### config.mk
export PLATFORM = asap7
export DESIGN_NAME = alu_sequencer_flat
export DESIGN_NICKNAME = d
export VERILOG_FILES = /design/src/rtl/alu_sequencer_if.sv /design/src/rtl/alu_sequencer.sv /design/src/flat_wrapper.sv
export SDC_FILE = /design/constraint.sdc
export NUM_CORES = 1
export LEC_CHECK = 0
export ABC_AREA = 1
export BUFFER_PORTS_ARGS = -buffer_cell BUFx2_ASAP7_75t_R
export CAP_MARGIN = 0
export CORE_ASPECT_RATIO = 0.6
export CORE_MARGIN = 3
export CORE_UTILIZATION = 40
export CORNER = BC
export CTS_CLUSTER_DIAMETER = 25
export DETAILED_ROUTE_END_ITERATION = 6
export PLACE_DENSITY_LB_ADDON = 0.15
export SYNTH_ARGS = -nofsm -noshare
export SYNTH_HDL_FRONTEND = slang
export SYNTH_SLANG_ARGS = --single-unit
### constraint.sdc
# times in ps, capacitances in fF
create_clock -name CLKb -period 200 [get_ports CLKb]
set_clock_uncertainty 5 [all_clocks]
set_input_delay 50 -clock CLKb [delete_from_list [all_inputs] [get_ports CLKb]]
set_output_delay 50 -clock CLKb [all_outputs]
set_load 1 [all_outputs]
### src/rtl/alu_sequencer_if.sv
// Handshake and control bundle between an instruction source and the ALU sequencer.
interface alu_sequencer_if;
  logic       Exec;
  logic [9:0] INSTR;
  logic [3:0] FN;
  logic       Ain;
  logic       Gin;
  logic       Gout;
  logic [3:0] Rin;
  logic [3:0] Rout;
  logic       Extern;
  logic       Busy;
  logic       Done;
  logic       Err;

  // Instruction source side: issues requests, observes the control strobes.
  modport master (
    output Exec, INSTR,
    input  FN, Ain, Gin, Gout, Rin, Rout, Extern, Busy, Done, Err
  );

  // Sequencer side: accepts requests, drives the control strobes.
  modport slave (
    input  Exec, INSTR,
    output FN, Ain, Gin, Gout, Rin, Rout, Extern, Busy, Done, Err
  );
endinterface

### src/rtl/alu_sequencer.sv
// Multi-cycle control sequencer for a 4-register datapath with a shared bus and one ALU.
// Binary ops take T1..T3, unary ops T2..T3, unsupported codes a single ERR cycle.
// All state changes on the falling edge of CLKb.
module alu_sequencer (
  input logic            CLKb,
  input logic            Clear,
  alu_sequencer_if.slave bus
);

  typedef enum logic [2:0] {StIdle, StT1, StT2, StT3, StErr} state_e;

  state_e     state_q, state_d;
  logic [9:0] ir_q, ir_d;

  logic [3:0] fn;
  logic [1:0] rx;
  logic [1:0] ry;
  logic [3:0] rx_oh;
  logic [3:0] ry_oh;

  assign fn    = ir_q[9:6];
  assign rx    = ir_q[5:4];
  assign ry    = ir_q[3:2];
  assign rx_oh = 4'b0001 << rx;
  assign ry_oh = 4'b0001 << ry;

  // Low IR bits carry no meaning but are kept so IR mirrors the full instruction.
  logic unused_ir;
  assign unused_ir = ^ir_q[1:0];

  // Binary ops need operand A staged in Temp first, so they enter at T1.
  function automatic logic is_binary(input logic [3:0] code);
    case (code)
      4'b0001, 4'b0010, 4'b0011, 4'b0110, 4'b0111, 4'b1000: return 1'b1;
      default:                                              return 1'b0;
    endcase
  endfunction

  // State and instruction register, synchronous clear.
  always_ff @(negedge CLKb) begin
    if (Clear) begin
      state_q <= StIdle;
      ir_q    <= '0;
    end else begin
      state_q <= state_d;
      ir_q    <= ir_d;
    end
  end

  // Next-state: accept only in IDLE, then walk the fixed step sequence.
  always_comb begin
    state_d = state_q;
    ir_d    = ir_q;
    unique case (state_q)
      StIdle: begin
        if (bus.Exec) begin
          ir_d = bus.INSTR;
          if (bus.INSTR[9:8] == 2'b11) begin
            state_d = StErr;
          end else if (is_binary(bus.INSTR[9:6])) begin
            state_d = StT1;
          end else begin
            state_d = StT2;
          end
        end
      end
      StT1:    state_d = StT2;
      StT2:    state_d = StT3;
      StT3:    state_d = StIdle;
      StErr:   state_d = StIdle;
      default: state_d = StIdle;
    endcase
  end

  // Outputs: decoded from state and IR only, never from the live request inputs.
  always_comb begin
    bus.FN     = 4'b0000;
    bus.Ain    = 1'b0;
    bus.Gin    = 1'b0;
    bus.Gout   = 1'b0;
    bus.Rin    = 4'b0000;
    bus.Rout   = 4'b0000;
    bus.Extern = 1'b0;
    bus.Busy   = 1'b0;
    bus.Done   = 1'b0;
    bus.Err    = 1'b0;
    unique case (state_q)
      StIdle: ;
      StT1: begin
        bus.FN   = fn;
        bus.Busy = 1'b1;
        bus.Rout = ry_oh;
        bus.Ain  = 1'b1;
      end
      StT2: begin
        bus.FN   = fn;
        bus.Busy = 1'b1;
        bus.Gin  = 1'b1;
        // Load takes its operand from the external bus; everything else from Rx.
        if (fn == 4'b0000) begin
          bus.Extern = 1'b1;
        end else begin
          bus.Rout = rx_oh;
        end
      end
      StT3: begin
        bus.FN   = fn;
        bus.Busy = 1'b1;
        bus.Gout = 1'b1;
        bus.Rin  = rx_oh;
        bus.Done = 1'b1;
      end
      StErr: begin
        bus.FN   = fn;
        bus.Busy = 1'b1;
        bus.Done = 1'b1;
        bus.Err  = 1'b1;
      end
      default: ;
    endcase
  end

endmodule
### src/flat_wrapper.sv
// flat-port wrapper written by rule: the top's interface ports become plain ports
module alu_sequencer_flat 
  (CLKb, Clear, bus_Exec, bus_INSTR, bus_FN, bus_Ain, bus_Gin, bus_Gout, bus_Rin, bus_Rout, bus_Extern, bus_Busy, bus_Done, bus_Err);
  alu_sequencer_if bus_i ();
  input logic CLKb;
  input logic Clear;
  input wire logic [$bits(bus_i.Exec)-1:0] bus_Exec;
  input wire logic [$bits(bus_i.INSTR)-1:0] bus_INSTR;
  output wire logic [$bits(bus_i.FN)-1:0] bus_FN;
  output wire logic [$bits(bus_i.Ain)-1:0] bus_Ain;
  output wire logic [$bits(bus_i.Gin)-1:0] bus_Gin;
  output wire logic [$bits(bus_i.Gout)-1:0] bus_Gout;
  output wire logic [$bits(bus_i.Rin)-1:0] bus_Rin;
  output wire logic [$bits(bus_i.Rout)-1:0] bus_Rout;
  output wire logic [$bits(bus_i.Extern)-1:0] bus_Extern;
  output wire logic [$bits(bus_i.Busy)-1:0] bus_Busy;
  output wire logic [$bits(bus_i.Done)-1:0] bus_Done;
  output wire logic [$bits(bus_i.Err)-1:0] bus_Err;
  assign bus_i.Exec = bus_Exec;
  assign bus_i.INSTR = bus_INSTR;
  assign bus_FN = bus_i.FN;
  assign bus_Ain = bus_i.Ain;
  assign bus_Gin = bus_i.Gin;
  assign bus_Gout = bus_i.Gout;
  assign bus_Rin = bus_i.Rin;
  assign bus_Rout = bus_i.Rout;
  assign bus_Extern = bus_i.Extern;
  assign bus_Busy = bus_i.Busy;
  assign bus_Done = bus_i.Done;
  assign bus_Err = bus_i.Err;
  alu_sequencer u_core (.CLKb(CLKb), .Clear(Clear), .bus(bus_i));
endmodule
==> flow_metrics.tcl, run 1 <==
set metrics [dict create \
    slowest_delay_ps 53 \
    clk_root_buffer_cell "BUFx2" \
    drt_first_pass_iters 2 \
    async_reset_ff_share_pct 0 \
    pwr-share-seq_pct 30.9 \
    synth-seq-area-share_pct 25.6 \
    design.core.area_um2 29.1 \
    end_kind "primary output" \
    holdBufCountCts 0 \
    core.rowCount 15 \
    die_area_um2 137 \
    grt_max_degree 9 \
    drt-m2-wl_um 138 \
    total_power_mw 0.338 \
    rsz0062_at_grt "yes" \
    wl_per_cell_um 1.66 \
    drive_gt1_share_pct 60.0 \
    maxCapViolCount 0 \
    critPathSlowestCell "DFFLQNx2" \
    worst_ep_required_time_ps 145 \
    ant_nets 0 \
    htree_levels 1 \
    min_path_type "reg -> reg" \
    arrival_ps 264 \
    synth_warnings 1 \
    grt_pass1_wl_um 513 \
    hold_viol_final 0 \
    synthTopCellsByArea "DFFLQNx1 26%, NAND2x1 13%, AOI21x1 12%, OAI21x1 10%, NOR2x2 7.0%" \
    worstSkewPairLatency_ps 30 \
    path_max_fanout 6 \
    power.density_nw_per_um2 16900 \
    hpwlAfterDp_um 297 \
    synth_common_cells "19 x NAND2x1, 13 x AOI21x1, 12 x INVx1" \
    die_w_um 13.2 \
    ir_drop_mv 3.07 \
    grt_use_total_pct 2.94 \
    boundaryPins 32 \
    report.final.setup_viol 21 \
    clkPwrFrac_pct 16.1 \
    synthDistinctLibCells 21 \
    grt-ovfl-total 0 \
    switchingPower_mw 0.128 \
    m3_length_um 126 \
    yosysMostFrequentCell "NAND2x1" \
    routed_wl_um 324 \
    p_int_mw 0.210 \
    start_util_pct 43.0 \
    yosysTopAreaCell "DFFLQNx1" \
    die_h_um 10.3 \
    tightestPinTransition_ps 35.2 \
    clockBufferDepth 2 \
    grt_pass1_vias 1006 \
    cp_top_family "flip-flops" \
    syn_area_um2 12.5 \
    clock-sinks 11 \
    avgSynthCellArea_um2 0.119 \
    area_growth_pct 60.1 \
    holdWs_ps 59.5 \
    status "complete, but fails checks" \
    worst-setup-path-type "reg -> out" \
    synth_flop_cell "DFFLQNx1" \
    gp_congestion 0.502 \
    drt_iter0_drc 14 \
    nets 179 \
    cts_buffers 3 \
    crit_chain "BUFx6f, AND3x4, NOR2x2, AOI21x1, BUFx3" \
    ys_ff_latch 11 \
    vias 1063 \
    p_comb_share_pct 53.0 \
    finalWorstSetupSlack_ps -119 \
    fillers 178 \
    violations "setup timing" \
    syn-num-nets 118 \
    sw_frac_of_total_pct 37.9 \
    io_buffers 29 \
    wl_m4_um 47 \
    avgViaCountPerCell 5.45 \
    cts_tree "done" \
    drc 0 \
    diodes 0 \
    syn_inst 105 \
    crit_buf_inv 2 \
    synth_top_area_share_pct 25.6 \
    relSlewSlack_pct 89.0 \
    clkTransAtPathRegs_ps 13 \
    slew_viol_final 0 \
    startpoint_type "register" \
    leakagePower_nw 14.9 \
]
-- layout make-up --
| class | count | area (um^2) | area share [%] |
|---|---|---|---|
| well taps | 30 | 0.875 | 4.37 |
| clock buffers | 4 | 0.292 | 1.46 |
| inverters | 15 | 0.948 | 4.73 |
| repair buffers | 61 | 5.88 | 29.3 |
| multi-input cells | 74 | 8.79 | 43.9 |
| flip-flops and latches | 11 | 3.25 | 16.2 |
-- layout by cell type, fill, tap and decap left out, types with 2 or more instances in the layout --
| cell | Yosys | routed |
|---|---|---|
| BUFx3 | 1 | 45 |
| NOR2x2 | 6 | 7 |
| DFFLQNx1 | 11 | 8 |
| NOR2x1 | 3 | 2 |
| OAI21x1 | 11 | 11 |
| BUFx2 | 2 | 11 |
| AOI21x1 | 13 | 13 |
| INVx4 | 1 | 2 |
| AO21x1 | 3 | 3 |
| OR4x1 | 4 | 4 |
| NAND2x1 | 19 | 13 |
| AND3x1 | 7 | 5 |
| BUFx6f | 2 | 8 |
| NAND2x2 | 1 | 7 |
| DFFLQNx2 | 0 | 3 |
| AND3x4 | 0 | 3 |
| AND2x2 | 2 | 2 |
| INVx1 | 12 | 6 |
| INVx2 | 2 | 5 |
| AND2x4 | 2 | 2 |
-- per-stage QoR --
step / setup WS, ps / utilization, % / TNS, ps / cell area, um^2 / instances
floorplan: -78.6 / - / -1459 / 13.0 / 105
global placement: -89.6 / 60.9 / -1937 / 17.7 / 187
detailed placement: -91.2 / 60.9 / -1971 / 17.7 / 187
CTS: -119 / 65.6 / -2130 / 19.1 / 192
global route: -124 / 68.9 / -2251 / 20.0 / 195
finish: -119 / 68.9 / -2159 / 20.0 / 195
-- state kept, by name (all words and copies together), names as in the netlist --
name            flops
u_core.ir_q         8
u_core.state_q      3
-- worst min-delay path: stages (launching register included) --
cell,delay [ps]
DFFLQNx1,40
BUFx3,16
AND2x4,13
NOR2x2,6
-- power groups by stage --
stage	sequential (mW)	clock (mW)	combinational, mW
final	0.104	0.0545	0.179
after global routing	0.105	0.0576	0.187
after CTS	0.104	0.0552	0.168
after detailed placement	0.105	0	0.156
after global placement	0.105	0	0.154
after floorplan	0.108	0	0.0992
-- per-layer routing --
metal | up-vias | share of wire, % | track usage [%]
M1 | 458 | - | -
M2 | 541 | 43 | 6.62
M3 | 47 | 39 | 4.69
M4 | 17 | 15 | 2.37
M5 | 0 | 3.7 | 0.761
M6 | 0 | 0 | 0
M7 | - | 0 | 0
-- logic make-up (layout without fill, tap and decap cells) --
family                 count (synthesis)  count (layout)  synth area share (%)
buffers and inverters                 20              80                  10.0
DFF                                   11              11                  25.6
and+or+nand+nor                       47              47                  39.9
AOI/OAI and AO/OA                     27              27                  24.5
-- final timing paths --
check | cells after the start | startpoint | slack [ps] | end
hold reg to reg | 3 | u_core.ir_q[7]$_SDFFE_NP0P_ | 59 | u_core.ir_q[7]$_SDFFE_NP0P_
hold / removal | 3 | u_core.ir_q[7]$_SDFFE_NP0P_ | 59 | u_core.ir_q[7]$_SDFFE_NP0P_
setup / recovery | 5 | u_core.state_q[1]$_SDFFE_NP0P_ | -119 | bus_FN[3]
setup reg to reg | 7 | u_core.state_q[1]$_SDFFE_NP0P_ | 31 | u_core.ir_q[5]$_SDFFE_NP0P_
-- timing repair --
item,4_1_cts,5_1_grt
pin swaps,6,3
setup buffers,1,3
resized for setup,34,16
setup endpoints to repair,29,26
No activity file was read; power rests on OpenSTA's default activity.
==> inputs of run 2 (changes only) <==
--- a/config.mk
+++ b/config.mk
@@ -8,9 +8,8 @@
 export ABC_AREA = 1
 export BUFFER_PORTS_ARGS = -buffer_cell BUFx2_ASAP7_75t_R
 export CAP_MARGIN = 0
-export CORE_ASPECT_RATIO = 0.6
 export CORE_MARGIN = 3
-export CORE_UTILIZATION = 40
+export CORE_UTILIZATION = 51
 export CORNER = BC
 export CTS_CLUSTER_DIAMETER = 25
 export DETAILED_ROUTE_END_ITERATION = 6
==> flow_metrics.tcl, run 2 (synthesis results as in run 1) <==
set metrics [dict create \
    status "complete, but fails checks" \
    violations "setup timing" \
    die_h_um 11.0 \
    ir_drop_mv 6.69 \
    grt-ovfl-total 0 \
    endpoint "bus_Rout[3]" \
    clockBufferDepth 2 \
    worstSkewPairLatency_ps 30 \
    layout_commonest_cell "BUFx3" \
    min_path_type "reg -> reg" \
    diodes 0 \
    gp_congestion 0.461 \
    ant_nets 0 \
    avgViaCountPerCell 5.43 \
    rsz0062_at_grt "yes" \
    dp_cells 192 \
    rr_worst_depth 6 \
    worst_ep_required_time_ps 145 \
    report.final.setup_viol 19 \
    die_w_um 11.0 \
    leakagePower_nw 13.5 \
    grt_use_m4_pct 2.69 \
    hpwlAfterDp_um 279 \
    cts_tree "done" \
    start_util_pct 55.5 \
    area_growth_pct 53.5 \
    vias 1064 \
    nets 176 \
    cts_buffers 3 \
    path_max_fanout 4 \
    reg2reg_to "u_core.ir_q[7]$_SDFFE_NP0P_" \
    grt_use_total_pct 3.26 \
    die_area_um2 120 \
    regToRegStartpoint "u_core.state_q[2]$_SDFFE_NP0P_" \
    maxCapViolCount 0 \
    stdcell_count 196 \
    worst-setup-path-type "reg -> out" \
    finalWorstSetupSlack_ps -121 \
    design.core.area_um2 22.6 \
    drc 0 \
    slew_viol_final 0 \
    wl_per_cell_um 1.61 \
    final_cell_mix "43 x BUFx3, 17 x NAND2x1, 14 x BUFx2" \
    end_kind "primary output" \
    grt_pass1_wl_um 504 \
    grt_max_degree 9 \
    relSlewSlack_pct 88.2 \
    use_m2_pct 6.14 \
    regMostFlops "u_core.ir_q" \
    largest_reg_flops 8 \
    power.density_nw_per_um2 16800 \
    arrival_ps 266 \
    tightestPinTransition_ps 37.9 \
    core.rowCount 17 \
    hold_viol_final 0 \
    reg_top3 "u_core.ir_q: 8 flops, u_core.state_q: 3 flops" \
    drt_iter0_drc 26 \
    startpoint_type "register" \
    total_power_mw 0.322 \
    htree_levels 1 \
    io_buffers 29 \
    clk_root_buffer_cell "BUFx2" \
    postCtsSetupRepairBufs 0 \
    routed_wl_um 316 \
    boundaryPins 32 \
    r2r_slack_ps 39 \
    clkTransAtPathRegs_ps 12 \
    critPathLaunch "u_core.state_q[1]$_SDFFE_NP0P_" \
    grt_pass1_vias 1050 \
    clock-sinks 11 \
    drive_gt1_share_pct 54.9 \
    grt_busiest_layer "M2" \
    gr-usage-m3_pct 6.05 \
    drt_first_pass_iters 2 \
]
run 2: cell count changes in the layout (fill, tap and decap cells not counted):
cell / before / now
DFFLQNx2: 3 / 2
BUFx6f: 8 / 4
BUFx3: 45 / 43
INVx2: 5 / 4
INVx4: 2 / 1
NAND2x2: 7 / 3
NAND2x1: 13 / 17
AND3x4: 3 / 2
AND3x2: 0 / 1
BUFx2: 11 / 14
INVx1: 6 / 8
DFFLQNx1: 8 / 9
run 2: layout make-up:
| class | instances | area (um^2) |
|---|---|---|
| well taps | 34 | 0.991 |
| multi-input cells | 74 | 8.46 |
| clock buffers | 4 | 0.292 |
| fillers | 111 | 3.35 |
| repair buffers | 58 | 5.34 |
| inverters | 15 | 0.889 |
| flip-flops and latches | 11 | 3.24 |
run 2: how the worst min path moves through the flow:
stage / startpoint / to / slack [ps] / cells past startpoint
2_1_floorplan: u_core.ir_q[7]$_SDFFE_NP0P_ / u_core.ir_q[7]$_SDFFE_NP0P_ / 51 / 2
3_5_place_dp: u_core.ir_q[7]$_SDFFE_NP0P_ / u_core.ir_q[7]$_SDFFE_NP0P_ / 60 / 3
6_report: u_core.ir_q[7]$_SDFFE_NP0P_ / u_core.ir_q[7]$_SDFFE_NP0P_ / 60 / 3
4_1_cts: u_core.ir_q[7]$_SDFFE_NP0P_ / u_core.ir_q[7]$_SDFFE_NP0P_ / 59 / 3
5_1_grt: u_core.ir_q[7]$_SDFFE_NP0P_ / u_core.ir_q[7]$_SDFFE_NP0P_ / 61 / 3
3_3_place_gp: u_core.ir_q[7]$_SDFFE_NP0P_ / u_core.ir_q[7]$_SDFFE_NP0P_ / 60 / 3
run 2: power by group:
part	leakage [nW]	switching [mW]	total, mW	internal (mW)
combinational	11.5	0.0856	0.165	0.0793
sequential	1.87	0.00839	0.104	0.0954
clock	0.174	0.0267	0.0532	0.0265
run 2: worst max-delay path, cell delays in order (launching register included):
cell and delay, ps:
DFFLQNx2 53, INVx2 12, AND3x4 25, OAI21x1 18, OAI21x1 12, BUFx3 14
run 2: per-stage QoR:
stage	hold WS (ps)	area [um^2]	setup slack [ps]	setup TNS, ps	utilization [%]
2_1_floorplan	51.3	13.0	-78.6	-1459	-
3_3_place_gp	60.3	17.9	-90.9	-1923	79.4
3_5_place_dp	60.3	17.9	-95.1	-1981	79.4
4_1_cts	59.5	19.0	-121	-2149	84.3
5_1_grt	61.4	19.2	-128	-2260	85.1
6_report	59.7	19.2	-121	-2155	85.1
run 2: what timing repair did:
item                                    CTS  global route
pin swaps                                 6             1
endpoints found under the setup margin   28            23
hold buffers                              0             0
resized for setup                        30             3
run 2: layer usage:
metal,share of wire (%),up-vias,routed length (um)
M7,0,-,0
M4,15,15,46
M1,-,452,-
M2,36,544,113
M5,3.5,0,11
M6,0,0,0
M3,45,53,143
==> inputs of run 3 (changes only) <==
--- a/config.mk
+++ b/config.mk
@@ -8,12 +8,14 @@
 export ABC_AREA = 1
 export BUFFER_PORTS_ARGS = -buffer_cell BUFx2_ASAP7_75t_R
 export CAP_MARGIN = 0
+export CORE_ASPECT_RATIO = 0.6
 export CORE_MARGIN = 3
-export CORE_UTILIZATION = 51
+export CORE_UTILIZATION = 46
 export CORNER = BC
 export CTS_CLUSTER_DIAMETER = 25
 export DETAILED_ROUTE_END_ITERATION = 6
 export PLACE_DENSITY_LB_ADDON = 0.15
+export SKIP_CTS_REPAIR_TIMING = 1
 export SYNTH_ARGS = -nofsm -noshare
 export SYNTH_HDL_FRONTEND = slang
 export SYNTH_SLANG_ARGS = --single-unit
==> constraint.sdc (replaced) <==
# times in ps, capacitances in fF
create_clock -name CLKb -period 269 [get_ports CLKb]
set_clock_uncertainty 5 [all_clocks]
set_input_delay 67.25 -clock CLKb [delete_from_list [all_inputs] [get_ports CLKb]]
set_output_delay 67.25 -clock CLKb [all_outputs]
set_load 1 [all_outputs]
==> flow_metrics.tcl, run 3 (synthesis results as in run 1) <==
set metrics [dict create \
    status "complete, but fails checks" \
    violations "setup timing" \
    ant_nets 0 \
    ir_drop_mv 2.34 \
    startpoint_type "register" \
    slew_viol_final 0 \
    area_growth_pct 48.7 \
    path_max_fanout 5 \
    relSlewSlack_pct 89.4 \
    leakagePower_nw 13.0 \
    power.density_nw_per_um2 12700 \
    rsz0062_at_grt "yes" \
    regMostFlops "u_core.ir_q" \
    maxCapViolCount 0 \
    clock-sinks 11 \
    die_w_um 12.7 \
    cts_buffers 3 \
    worst_ep_required_time_ps 197 \
    crit_chain "NAND2x1, BUFx3, OR4x1, OAI21x1, BUFx2" \
    cts_tree "done" \
    hold_viol_final 0 \
    hold_end "u_core.ir_q[7]$_SDFFE_NP0P_" \
    routed_wl_um 316 \
    fillers 143 \
    worst-setup-path-type "reg -> out" \
    report.final.setup_viol 19 \
    io_buffers 29 \
    end_kind "primary output" \
    die_h_um 10.0 \
    drive_gt1_share_pct 54.3 \
    vias 1046 \
    layout_commonest_cell "BUFx3" \
    grt_use_total_pct 3.08 \
    tightestPinTransition_ps 34.1 \
    drc 0 \
    finalWorstSetupSlack_ps -103 \
    whs_path_depth 3 \
    fin_setup_tns_ps -1785 \
    avgViaCountPerCell 5.51 \
    design.core.area_um2 25.3 \
    seq_area_um2 3.25 \
    wl_per_cell_um 1.66 \
    die_area_um2 128 \
    slowest_delay_ps 52 \
    drt_first_pass_iters 2 \
    grt_max_degree 9 \
    arrival_ps 299 \
    drt_iter0_drc 9 \
    clk_root_buffer_cell "BUFx2" \
    reg2reg_to "u_core.ir_q[6]$_SDFFE_NP0P_" \
    diodes 0 \
    grt_pass1_vias 966 \
    final_cell_mix "33 x BUFx3, 26 x BUFx2, 19 x NAND2x1" \
    reg_top3 "u_core.ir_q: 8 flops, u_core.state_q: 3 flops" \
    min_from "u_core.ir_q[7]$_SDFFE_NP0P_" \
    grt-ovfl-total 0 \
    rr_worst_depth 7 \
    boundaryPins 32 \
    multi_input_area_um2 8.44 \
    finalInstanceArea_um2 18.6 \
    post-route-util_pct 73.5 \
    regToRegStartpoint "u_core.state_q[1]$_SDFFE_NP0P_" \
    gp_congestion 0.528 \
    largest_reg_flops 8 \
    min_path_type "reg -> reg" \
    worstSkewPairLatency_ps 30 \
    total_power_mw 0.237 \
    grt_pass1_wl_um 495 \
    critPathSlowestCell "DFFLQNx2" \
    hpwlAfterDp_um 287 \
    start_util_pct 49.4 \
    clkTransAtPathRegs_ps 13 \
    htree_levels 1 \
    core.rowCount 14 \
    place_area_um2 17.6 \
    nets 176 \
    clockBufferDepth 2 \
    r2r_slack_ps 105 \
]
## run 3: routing by layer
layer / global-route usage (%) / vias to the layer above / wire, um
M3: 4.84 / 56 / 127
M1: - / 452 / -
M6: 0 / 0 / 0
M7: 0 / - / 0
M5: 1.22 / 0 / 11
M2: 6.77 / 523 / 126
M4: 2.34 / 15 / 51
## run 3: power by group
group / switching (mW) / internal, mW / leakage, nW / total [mW]
Sequential: 0.00609 / 0.0711 / 1.92 / 0.0772
Clock: 0.0210 / 0.0197 / 0.174 / 0.0407
Combinational: 0.0632 / 0.0560 / 10.9 / 0.119
## run 3: per-stage QoR
step,cells,setup WS (ps),hold slack [ps]
final,190,-103,58.9
after global routing,190,-108,60.1
after CTS,188,-112,59.1
after global placement,184,-73.9,60.9
after floorplan,105,-61.4,51.3
after detailed placement,184,-77.2,60.3
## run 3: critical path: cells and delay by family (launching register included)
kind            cells  cell delay [ps]
simple gates        2               41
flops               1               52
buf+inv             2               34
compound gates      1                6
## run 3: cell type report
cell class,instances,share of cell area (%)
multi-input combinational,74,45.4
sequential,11,17.5
clock buffer,4,1.57
inverter,15,4.70
timing repair buffer,58,26.5
tap,28,4.39
## run 3: worst max path at each step
stage,from,to,slack [ps],cells past startpoint
6_report,u_core.state_q[2]$_SDFFE_NP0P_,bus_Rout[3],-103,5
5_1_grt,u_core.state_q[1]$_SDFFE_NP0P_,bus_Busy,-108,5
4_1_cts,u_core.state_q[1]$_SDFFE_NP0P_,bus_Rout[1],-112,5
3_5_place_dp,u_core.state_q[1]$_SDFFE_NP0P_,bus_Busy,-77,5
3_3_place_gp,u_core.state_q[1]$_SDFFE_NP0P_,bus_Busy,-74,5
2_1_floorplan,u_core.state_q[1]$_SDFFE_NP0P_,bus_Busy,-61,5
